==> src/rtl/button_debouncer.sv <==
// ---------------------------------------------------------------------------
// button_debouncer
//
// Debounces one mechanical push-button for the Snake Game control logic.
// The raw pad level is first synchronized into the clk domain through a
// SYNC_STAGES-deep flop chain. A four-state FSM then only lets button_out
// follow the synchronized level after it has differed from button_out on
// DEBOUNCE_CYCLES consecutive rising edges. A single sample that agrees with
// button_out restarts the count.
//
// Optional feature (macro BUTTON_DEBOUNCER_EDGE_EN):
//   adds press_pulse / release_pulse, one-cycle registered strobes that are
//   high in the same cycle button_out changes 0->1 / 1->0.
//
// Ports:
//   clk           in   system clock, rising edge
//   reset         in   asynchronous, active-high reset
//   button_in     in   raw, asynchronous, bouncy level (1 = pressed)
//   button_out    out  debounced, registered level
//   press_pulse   out  one-cycle strobe on debounced 0->1 (EDGE_EN only)
//   release_pulse out  one-cycle strobe on debounced 1->0 (EDGE_EN only)
//
// Debug: fsm_q is a packed struct {state, cnt} holding the whole FSM state,
// so checkers can bind to it directly.
// ---------------------------------------------------------------------------
module button_debouncer #(
  parameter int DEBOUNCE_CYCLES = 1000000,
  parameter int SYNC_STAGES     = 2,
  parameter int CNT_WIDTH       = $clog2(DEBOUNCE_CYCLES + 1)
) (
  input  logic clk,
  input  logic reset,
  input  logic button_in,
  output logic button_out
`ifdef BUTTON_DEBOUNCER_EDGE_EN
  ,
  output logic press_pulse,
  output logic release_pulse
`endif
);

  typedef enum logic [1:0] {
    IDLE         = 2'd0,
    PRESS_WAIT   = 2'd1,
    PRESSED      = 2'd2,
    RELEASE_WAIT = 2'd3
  } state_e;

  typedef struct packed {
    state_e                 state;
    logic [CNT_WIDTH-1:0]   cnt;
  } fsm_t;

  // Count value on which the next differing sample accepts the change.
  localparam logic [CNT_WIDTH-1:0] CNT_LAST = CNT_WIDTH'(DEBOUNCE_CYCLES - 1);
  // With a one-cycle debounce the first differing sample accepts directly,
  // so the WAIT states are never entered.
  localparam bit SINGLE_CYCLE = (DEBOUNCE_CYCLES == 1);

  logic [SYNC_STAGES-1:0] sync_chain_q, sync_chain_d;
  logic                   sync_q;
  fsm_t                   fsm_q, fsm_d;
  logic                   button_out_q, button_out_d;

  assign sync_chain_d = {sync_chain_q[SYNC_STAGES-2:0], button_in};
  assign sync_q       = sync_chain_q[SYNC_STAGES-1];

  always_comb begin
    fsm_d = fsm_q;
    case (fsm_q.state)
      IDLE: begin
        if (sync_q) begin
          if (SINGLE_CYCLE) begin
            fsm_d.state = PRESSED;
            fsm_d.cnt   = '0;
          end else begin
            fsm_d.state = PRESS_WAIT;
            fsm_d.cnt   = CNT_WIDTH'(1);
          end
        end else begin
          fsm_d.cnt = '0;
        end
      end
      PRESS_WAIT: begin
        if (!sync_q) begin
          fsm_d.state = IDLE;
          fsm_d.cnt   = '0;
        end else if (fsm_q.cnt == CNT_LAST) begin
          fsm_d.state = PRESSED;
          fsm_d.cnt   = '0;
        end else begin
          fsm_d.cnt = fsm_q.cnt + CNT_WIDTH'(1);
        end
      end
      PRESSED: begin
        if (!sync_q) begin
          if (SINGLE_CYCLE) begin
            fsm_d.state = IDLE;
            fsm_d.cnt   = '0;
          end else begin
            fsm_d.state = RELEASE_WAIT;
            fsm_d.cnt   = CNT_WIDTH'(1);
          end
        end else begin
          fsm_d.cnt = '0;
        end
      end
      RELEASE_WAIT: begin
        if (sync_q) begin
          fsm_d.state = PRESSED;
          fsm_d.cnt   = '0;
        end else if (fsm_q.cnt == CNT_LAST) begin
          fsm_d.state = IDLE;
          fsm_d.cnt   = '0;
        end else begin
          fsm_d.cnt = fsm_q.cnt + CNT_WIDTH'(1);
        end
      end
      default: begin
        fsm_d.state = IDLE;
        fsm_d.cnt   = '0;
      end
    endcase
  end

  // The debounced level is 1 exactly in the states that follow an accepted
  // press; registering it from the next state keeps it glitch-free.
  assign button_out_d = (fsm_d.state == PRESSED) || (fsm_d.state == RELEASE_WAIT);

`ifdef BUTTON_DEBOUNCER_EDGE_EN
  logic press_pulse_q, press_pulse_d;
  logic release_pulse_q, release_pulse_d;

  assign press_pulse_d   = button_out_d & ~button_out_q;
  assign release_pulse_d = ~button_out_d & button_out_q;
`endif

  always_ff @(posedge clk or posedge reset) begin
    if (reset) begin
      sync_chain_q    <= '0;
      fsm_q           <= '{state: IDLE, cnt: '0};
      button_out_q    <= 1'b0;
`ifdef BUTTON_DEBOUNCER_EDGE_EN
      press_pulse_q   <= 1'b0;
      release_pulse_q <= 1'b0;
`endif
    end else begin
      sync_chain_q    <= sync_chain_d;
      fsm_q           <= fsm_d;
      button_out_q    <= button_out_d;
`ifdef BUTTON_DEBOUNCER_EDGE_EN
      press_pulse_q   <= press_pulse_d;
      release_pulse_q <= release_pulse_d;
`endif
    end
  end

  assign button_out = button_out_q;
`ifdef BUTTON_DEBOUNCER_EDGE_EN
  assign press_pulse   = press_pulse_q;
  assign release_pulse = release_pulse_q;
`endif

endmodule

==> config.mk <==
export PLATFORM = asap7
export DESIGN_NAME = button_debouncer
export DESIGN_NICKNAME = d
export VERILOG_FILES = /design/src/rtl/button_debouncer.sv
export SDC_FILE = /design/constraint.sdc
export NUM_CORES = 1
export LEC_CHECK = 0
export ABC_AREA = 1
export BUFFER_PORTS_ARGS = -buffer_cell BUFx2_ASAP7_75t_R
export CAP_MARGIN = 20
export CORE_MARGIN = 3
export CORE_UTILIZATION = 56
export CORNER = TC
export DETAILED_ROUTE_END_ITERATION = 6
export HOLD_SLACK_MARGIN = 6.0
export PLACE_DENSITY = 0.8
export SETUP_SLACK_MARGIN = 20.0
export SYNTH_ARGS = -nofsm -noshare
export SYNTH_HDL_FRONTEND = slang
export SYNTH_SLANG_ARGS = --single-unit
==> constraint.sdc <==
# times in ps, capacitances in fF
create_clock -name clk -period 220 [get_ports clk]
set_clock_uncertainty 5 [all_clocks]
set_input_delay 33 -clock clk [delete_from_list [all_inputs] [get_ports clk]]
set_output_delay 33 -clock clk [all_outputs]
set_load 3 [all_outputs]
# Word level (Yosys, flattened, before mapping)
# Index checks and enable logic that the tools add are counted.
[classes]
n_addsub = 1
n_eq_ne = 6
muxes = 10
n_reduce_logical = 2
[ops]
columns = ["operator", "n"]
rows = [
  ["$pmux 22 s4", 1],
  ["$mux 22", 2],
  ["$add 20x1->20 const B", 1],
  ["$eq 20x20->1 const B", 1],
  ["$mux 20", 1],
  ["$eq 2x2->1 const B", 4],
  ["$mux 2", 4],
  ["$eq 2x1->1 const B", 1],
  ["$logic_not 2->1", 1],
  ["$mux 1", 2],
  ["$logic_or 1x1->1", 1],
]
[word_totals]
register_bits = 25
input_bits = 3
out_inout_bits = 1
word_cells = 23

# Depth between registers and ports, before layout
# Gate-level depths: netlist of the first run.
[logic_depth]
depth_word = 6
ltp_mapped = 8
ltp_nobuf = 8

# Worst setup path after synthesis of the first run
# Ideal clock, no wire load.
[synth_timing]
path_kind = "reg2reg"
startpoint = "register fsm_q[0] (netlist name)"
endpoint = "register fsm_q[13] (netlist name)"
setup_time_ps = 22.5
arrival_time_ps = 217.4
t_required_ps = 192.5
slack_ps = -24.9
path_stages_with_launch = 9
n_path_buf = 2
period_less_slack_ps = 244.9
cell_sequence = "DFFASRHQNx1 > NOR2x2 > NAND2x2 > INVx2 > NAND2x1 > OAI21x1 > BUFx6f > BUFx12f > AOI21x1"
[synth_rtl]
columns = ["element", "line_no", "source"]
rows = [
  ["from (decl)", "62", "fsm_t fsm_q, fsm_d;"],
  ["from (signal assigned)", "141", "fsm_q <= '{state: IDLE, cnt: '0};"],
  ["from (signal assigned)", "149", "fsm_q <= fsm_d;"],
]

==> flow_metrics.tcl, run 1 <==
set metrics [dict create \
    fin_area_sq_um 32.4 \
    tns_ps -352 \
    start_util_pct 59.0 \
    r2r_end "fsm_q[10]" \
    routed_wl_um 461 \
    ys_seq_area_share_pct 38.3 \
    pre_cts_ws_ps -23.7 \
    power.density_mw_per_mm2 5180 \
    final_core_util_pct 80.5 \
    p_total_mw 0.168 \
    hold_path.class "input port to asynchronous set/reset pin" \
    wl_m3_um 271 \
    async_reset_ff_share_pct 100 \
    clockBufferDepth 2 \
    end_kind "flop" \
    setup_viol 22 \
    r2r_slack_ps -22 \
    use_m4_pct 0.880 \
    ios 4 \
    core_sq_um 40.2 \
    synth.yosys.warnings 1 \
    fin_crit_sh_pct 110 \
    p_leak_nw 29.9 \
    r2r-start "fsm_q[1]" \
    n_antenna_cell 0 \
    rr_worst_depth 7 \
    layout-drive-gt1-share_pct 43.3 \
    grt.m3_usage_pct 9.01 \
    path_cells "NOR2x2 > NAND2x2 > INVx2 > NAND2x1 > OAI21x1 > BUFx6f > NOR2x1" \
    placed_area_sq_um 29.2 \
    first_pass_iters 2 \
    post_layout_nonfiller_instances 300 \
    dieArea_sq_um 157 \
    root_buffer "BUFx2" \
    worst_slew_pin_slew_ps 73.5 \
    ir_drop_v 0.00288 \
    max_slew_margin_pct 77.0 \
    drc 0 \
    cpMaxStageDelayCell "DFFASRHQNx1" \
    crit_fanout 7 \
    vias 1651 \
    wl_m2_um 162 \
    cts.htree.levels 1 \
    period_minus_slack_ps 242 \
    grt_pass1_wl_um 767 \
    clk_latency_ps 52 \
    cpPeakStageDelay_ps 76 \
    route.m4.wl_um 22 \
    cts_inserted_buffers 3 \
    status "finished with violations" \
    grt.overflow.total 0 \
    wl_per_cell_um 1.54 \
    dp.cells 275 \
    grt_pass1_vias 1671 \
    cp-start-kind "flop" \
    fmax_mhz 4130 \
    grt_usage_pct 3.74 \
    grt-busiest-layer "M3" \
    grt_max_degree 25 \
    num_rows 23 \
    cts.clk_slew.worst_paths_ps 45 \
    dp_hpwl_um 320 \
    crit_arrival_ps 270 \
    cts.sinks 24 \
    nets 258 \
    drt_iter0_drc 43 \
    hold_slack_ps 16.7 \
    cp_top_family "simple AND/OR/NAND/NOR gates" \
    ys_types 24 \
    cts_tree "built" \
    synth_area_per_cell_sq_um 0.140 \
    dieWidth_um 12.5 \
    violations "setup timing" \
    ys_ff_latch 24 \
    path_buf_inv 2 \
    netlist_area_sq_um 23.7 \
    die-height_um 12.5 \
    ant_nets 0 \
    cp_data_required_time_ps 248 \
    cap_viol_max_count 0 \
    port_buffers 3 \
    crit_type "flop to flop" \
    rsz0062_at_grt "true" \
    viasPerCell 5.50 \
    drv_slew 0 \
    finalHoldViolCount 0 \
    synth_cells 169 \
    syn2layout_area_growth_pct 36.4 \
    ys.flop_type "DFFASRHQNx1" \
    finalWorstSetupSlack_ps -22.0 \
    grt_use_m2_pct 7.28 \
    gp_congestion 0.490 \
]
[how the worst max path moves through the flow]
| stage | startpoint | endpoint | slack (ps) | cells after the start |
|---|---|---|---|---|
| after global placement | fsm_q[1] | fsm_q[19] | -14 | 6 |
| after detailed placement | fsm_q[1] | fsm_q[19] | -24 | 6 |
| after CTS | fsm_q[6] | fsm_q[19] | -18 | 6 |
| final | fsm_q[1] | fsm_q[10] | -22 | 7 |
| after floorplan | fsm_q[0] | fsm_q[13] | -19 | 8 |
| after global routing | fsm_q[6] | fsm_q[19] | -26 | 6 |
[power breakdown]
group	internal (mW)	total [mW]	switching [mW]
Clock	0.0294	0.0707	0.0413
Combinational	0.00731	0.0204	0.0130
Sequential	0.0756	0.0768	0.00128
[layout by cell type, fill, tap and decap left out, types with 2 or more instances in the layout]
master	instances
NOR2x1	28
NOR3x1	6
INVx1	20
AO21x1	2
AND2x2	6
BUFx6f	9
NAND3x1	8
XNOR2x2	3
TIEHIx1	24
XOR2x2	9
AOI21x1	8
AND4x1	2
NAND2x1	15
NAND2x2	4
AND2x4	2
BUFx3	50
INVx2	4
DFFASRHQNx1	24
OAI21x1	4
OA21x2	2
NOR2x2	11
BUFx2	9
[flip-flops by register name, summed over array words and instances, names as in the netlist]
name          cells
fsm_q            21
sync_chain_q      2
button_out        1
[worst reg2reg max path: stages, from the launching register on]
cell	delay, ps
DFFASRHQNx1	76
NOR2x2	27
NAND2x2	26
INVx2	11
NAND2x1	12
OAI21x1	19
BUFx6f	31
NOR2x1	16
[cell type report]
class,instances,area [sq um]
clock buffer,4,0.394
inverter,24,1.11
timing repair buffer,65,6.12
tap,46,1.34
fill,157,7.86
multi-input combinational,113,13.3
tie,24,1.05
sequential,24,9.10
[timing repair]
action	CTS	global route
resized for setup	16	5
setup buffers	9	8
setup endpoints to repair	23	23
pin swaps	23	11
hold buffers	4	0
hold endpoints to repair	25	0
[Yosys cell counts (2+ instances only)]
cell	count	share of area, %
AND2x2	8	2.9
AND4x1	2	0.86
AO21x1	2	0.74
AOI21x1	8	3.9
BUFx3	4	1.5
BUFx6f	2	1.2
DFFASRHQNx1	24	38
INVx1	23	4.2
NAND2x1	18	6.6
NAND3x1	8	5.4
NOR2x1	34	13
NOR2x2	5	3.1
NOR3x1	6	4.1
OA21x2	2	0.86
OAI21x1	4	2.0
XNOR2x2	3	2.0
XOR2x2	9	6.1
[cells by family after synthesis]
kind of cell / count (synthesis) / share of synthesized area (%)
simple gates: 84 / 36.9
buf+inv: 31 / 8.29
flops: 24 / 38.3
compound gates: 17 / 8.23
xor+xnor: 12 / 8.11
other cells: 1 / 0.184
[per-layer routing]
layer	share of wire, %	up-vias
M1	-	658
M2	35	916
M3	59	70
M4	4.8	7
M5	0.87	0
M6	0	0
M7	0	-
(Power assumes the default switching activity.)
==> run 2, diff against run 1 <==
--- a/config.mk
+++ b/config.mk
@@ -6,7 +6,7 @@
 export NUM_CORES = 1
 export LEC_CHECK = 0
 export ABC_AREA = 1
-export BUFFER_PORTS_ARGS = -buffer_cell BUFx2_ASAP7_75t_R
+export BUFFER_PORTS_ARGS = -buffer_cell BUFx4_ASAP7_75t_R
 export CAP_MARGIN = 20
 export CORE_MARGIN = 3
 export CORE_UTILIZATION = 56
==> flow_metrics.tcl, run 2 (synthesis gave the netlist of run 1 again) <==
set metrics [dict create \
    status "finished with violations" \
    violations "setup timing" \
    path_buf_inv 1 \
    num_rows 23 \
    wl_per_cell_um 1.37 \
    drv_slew 0 \
    p_leak_nw 29.5 \
    fin_area_sq_um 32.3 \
    die-height_um 12.5 \
    fin_crit_sh_pct 110 \
    critical_path.endpoint "fsm_q[17]" \
    start_util_pct 59.0 \
    dieArea_sq_um 157 \
    max_slew_margin_pct 77.7 \
    grt_max_degree 25 \
    pre_cts_ws_ps -16.8 \
    placed_area_sq_um 29.5 \
    cpPeakStageDelay_ps 77 \
    gp_congestion 0.481 \
    top_register "fsm_q" \
    first_pass_iters 2 \
    layout_commonest_cell "BUFx3" \
    ant_nets 0 \
    clockBufferDepth 2 \
    final_core_util_pct 80.3 \
    cap_viol_max_count 0 \
    cts.htree.levels 1 \
    cp_data_required_time_ps 253 \
    end_kind "flop" \
    crit_fanout 3 \
    finalHoldViolCount 0 \
    path_cells "BUFx3 > NOR2x1 > NAND2x1 > NOR2x1 > NAND2x1 > OR3x1 > AOI21x1" \
    grt_pass1_vias 1559 \
    root_buffer "BUFx2" \
    worst-path-stages 7 \
    cts.sinks 24 \
    drc 0 \
    grt.overflow.total 0 \
    hold_slack_ps 9.70 \
    fmax_mhz 4110 \
    r2r_end "fsm_q[17]" \
    r2r_slack_ps -23 \
    crit_arrival_ps 276 \
    ir_drop_v 0.00209 \
    startpoint "fsm_q[6]" \
    r2r-start "fsm_q[6]" \
    routed_wl_um 415 \
    setup_viol 22 \
    cts_tree "built" \
    hold_path.class "input port to flop" \
    rsz0062_at_grt "true" \
    dieWidth_um 12.5 \
    worst_slew_pin_slew_ps 71.3 \
    vias 1593 \
    viasPerCell 5.27 \
    rr_worst_depth 7 \
    layout-drive-gt1-share_pct 43.4 \
    fillers 165 \
    ios 4 \
    syn2layout_area_growth_pct 36.1 \
    dp.cells 278 \
    core_sq_um 40.2 \
    finalWorstSetupSlack_ps -23.1 \
    nets 260 \
    cp-start-kind "flop" \
    drt_iter0_drc 14 \
    grt_pass1_wl_um 674 \
    cts_inserted_buffers 3 \
    n_antenna_cell 0 \
    mostFrequentLayoutCells "BUFx3 (56), NOR2x1 (27), DFFASRHQNx1 (24), TIEHIx1 (24), INVx1 (20)" \
    dp_hpwl_um 307 \
    period_minus_slack_ps 243 \
    port_buffers 3 \
    largest_register_ffs 21 \
    cts.clk_slew.worst_paths_ps 45 \
    grt_usage_pct 3.26 \
    post_layout_nonfiller_instances 302 \
    cp_top_family "simple AND/OR/NAND/NOR gates" \
    cpMaxStageDelayCell "DFFASRHQNx1" \
    clk_latency_ps 52 \
    crit_type "flop to flop" \
    power.density_mw_per_mm2 4810 \
]
## run 2: cell count changes in the layout (fill, tap and decap cells not counted), sizes merged
cell and delta:
BUF +1, INV +1
## run 2: per-stage QoR
step | setup TNS (ps) | total power [mW]
2_1_floorplan | -226 | 0.0943
3_3_place_gp | -117 | 0.0985
3_5_place_dp | -223 | 0.0987
4_1_cts | -266 | 0.156
5_1_grt | -489 | 0.160
6_report | -316 | 0.155
## run 2: how the worst min path moves through the flow
stage | startpoint | end | slack [ps] | cells past startpoint
final | button_in | sync_chain_q[0] | 10 | 3
after global routing | button_in | sync_chain_q[0] | 8 | 3
after CTS | button_in | sync_chain_q[0] | 9 | 3
after detailed placement | button_in | sync_chain_q[0] | 41 | 1
after global placement | button_in | sync_chain_q[0] | 41 | 1
after floorplan | button_in | sync_chain_q[0] | 18 | 0
## run 2: cell type report
class | count | area, sq um | share of cell area (%)
multi-input cells | 113 | 13.2 | 40.9
flip-flops and latches | 24 | 9.10 | 28.2
repair buffers | 67 | 6.20 | 19.2
well taps | 46 | 1.34 | 4.15
inverters | 24 | 1.11 | 3.43
tie cells | 24 | 1.05 | 3.25
clock buffers | 3 | 0.219 | 0.677
clock inverters | 1 | 0.0729 | 0.226
## run 2: timing repair
item / in CTS / in global routing
resized for setup: 10 / 10
setup endpoints to repair: 23 / 23
pin swaps: 13 / 15
hold buffers: 3 / 0
hold endpoints to repair: 14 / 0
setup buffers: 10 / 7
## run 2: power breakdown
group | switching [mW] | internal, mW | total [mW]
sequential | 0.00125 | 0.0755 | 0.0768
combinational | 0.0129 | 0.00827 | 0.0212
clock | 0.0412 | 0.0162 | 0.0574
## run 2: worst register-to-register path: cells and delay by family, from the launching register on
kind	cells	stage delay, ps
AOI/OAI and AO/OA	1	12
and+or+nand+nor	5	107
DFF	1	77
buffers and inverters	1	28
## run 2: routing by layer
layer	track usage [%]	wire, um
M7	0	0
M2	6.73	156
M6	0	0
M4	1.04	20
M3	7.32	234
M5	0.474	3
==> run 3, diff against run 2 <==
--- a/config.mk
+++ b/config.mk
@@ -13,8 +13,9 @@
 export CORNER = TC
 export DETAILED_ROUTE_END_ITERATION = 6
 export HOLD_SLACK_MARGIN = 6.0
-export PLACE_DENSITY = 0.8
+export PLACE_DENSITY = 0.88
 export SETUP_SLACK_MARGIN = 20.0
+export SKIP_CTS_REPAIR_TIMING = 1
 export SYNTH_ARGS = -nofsm -noshare
 export SYNTH_HDL_FRONTEND = slang
 export SYNTH_SLANG_ARGS = --single-unit
==> flow_metrics.tcl, run 3 (synthesis gave the netlist of run 1 again) <==
set metrics [dict create \
    status "finished with violations" \
    violations "setup timing" \
    cpMaxStageDelayCell "DFFASRHQNx1" \
    core_sq_um 40.2 \
    crit_arrival_ps 277 \
    ir_drop_v 0.00289 \
    ant_nets 0 \
    cts.sinks 24 \
    layout_commonest_cell "BUFx3" \
    first_pass_iters 2 \
    n_antenna_cell 0 \
    cap_viol_max_count 0 \
    cts.clk_slew.worst_paths_ps 40 \
    nets 245 \
    rsz0062_at_grt "true" \
    cts_tree "built" \
    dp_hpwl_um 338 \
    grt_max_degree 25 \
    fillers 187 \
    r2r_slack_ps -30 \
    grt.overflow.total 0 \
    vias 1633 \
    ios 4 \
    cts_inserted_buffers 3 \
    rr_worst_depth 6 \
    p_leak_nw 26.6 \
    fin_crit_sh_pct 114 \
    dieWidth_um 12.5 \
    dieArea_sq_um 157 \
    hold_slack_ps 7.42 \
    worst_slew_pin_slew_ps 75.3 \
    gp_congestion 0.489 \
    die-height_um 12.5 \
    start_util_pct 59.0 \
    viasPerCell 5.71 \
    wl_per_cell_um 1.67 \
    grt_pass1_wl_um 699 \
    root_buffer "BUFx2" \
    finalWorstSetupSlack_ps -29.7 \
    power.density_mw_per_mm2 4870 \
    largest_register_ffs 21 \
    drv_slew 0 \
    syn2layout_area_growth_pct 30.8 \
    grt_usage_pct 3.42 \
    startpoint "fsm_q[7]" \
    routed_wl_um 479 \
    tns_ps -548 \
    port_buffers 3 \
    crit_fanout 6 \
    dp.cells 272 \
    mostFrequentLayoutCells "BUFx3 (42), NOR2x1 (27), DFFASRHQNx1 (24), TIEHIx1 (24), INVx1 (20)" \
    grt_pass1_vias 1545 \
    post_layout_nonfiller_instances 286 \
    clk_latency_ps 50 \
    crit_type "flop to flop" \
    fmax_mhz 4000 \
    path_cells "NAND2x1 > NOR2x1 > NAND3x1 > OAI21x1 > BUFx6f > AOI21x1" \
    drt_iter0_drc 33 \
    hold_path.class "input port to asynchronous set/reset pin" \
    r2r_end "fsm_q[13]" \
    cpPeakStageDelay_ps 87 \
    period_minus_slack_ps 250 \
    critical_path.endpoint "fsm_q[13]" \
    end_kind "flop" \
    max_slew_margin_pct 76.5 \
    clockBufferDepth 2 \
    layout-drive-gt1-share_pct 40.8 \
    finalHoldViolCount 0 \
    top_register "fsm_q" \
    drc 0 \
    cts.htree.levels 1 \
    r2r-start "fsm_q[7]" \
    cp_data_required_time_ps 247 \
    num_rows 23 \
    setup_viol 22 \
    cp-start-kind "flop" \
]
==> run 3: changes by cell type in the layout (fill, tap and decap cells not counted) <==
cell	before	now
BUFx2	6	5
BUFx3	56	42
NAND2x2	2	5
INVx3	1	0
NAND2x1	17	14
AND2x2	6	7
AND2x4	2	1
==> run 3: worst max-delay path: cells and delay by family (launching register included) <==
kind	cells	cell delay (ps)
flip-flops	1	87
buffers and inverters	1	30
AND/OR/NAND/NOR	3	70
AO/OA/AOI/OAI	2	38
==> run 3: final cells by class <==
class	instances	area, sq um	area share, %
Clock buffer	3	0.219	0.705
Tie cell	24	1.05	3.38
Inverter	24	1.11	3.57
Multi-Input combinational cell	113	13.3	42.9
Timing Repair Buffer	52	4.90	15.8
Tap cell	46	1.34	4.32
Sequential cell	24	9.10	29.3
==> run 3: power by group <==
part	switching, mW	total, mW	internal [mW]
Sequential	0.00131	0.0769	0.0756
Combinational	0.0135	0.0215	0.00798
Clock	0.0383	0.0526	0.0143
==> run 3: worst min-delay path by stage <==
stage / slack (ps) / cells after the start / to / startpoint
3_3_place_gp: 41 / 1 / sync_chain_q[0] / button_in
3_5_place_dp: 41 / 1 / sync_chain_q[0] / button_in
5_1_grt: 8 / 3 / fsm_q[2] / reset
6_report: 7 / 3 / sync_chain_q[1] / reset
4_1_cts: -21 / 1 / sync_chain_q[0] / button_in
2_1_floorplan: 18 / 0 / sync_chain_q[0] / button_in
==> run 3: routing by layer <==
layer	vias to the layer above	GRT usage [%]	routed length [um]	part of all wire, %
M7	-	0	0	0
M6	0	0	0	0
M5	0	0.869	9	1.9
M4	11	0.880	35	7.3
M3	100	7.61	276	58
M2	891	7.00	157	33
M1	631	-	-	-
==> run 3: stage by stage <==
stage               setup slack (ps)  utilization [%]  power, mW  area [sq um]
floorplan                      -19.4                -     0.0943          24.7
global placement               -11.5             72.0     0.0976          29.0
detailed placement             -19.4             72.0     0.0980          29.0
CTS                            -23.5             72.6      0.147          29.2
global route                   -35.7             77.1      0.156          31.0
finish                         -29.7             77.1      0.151          31.0
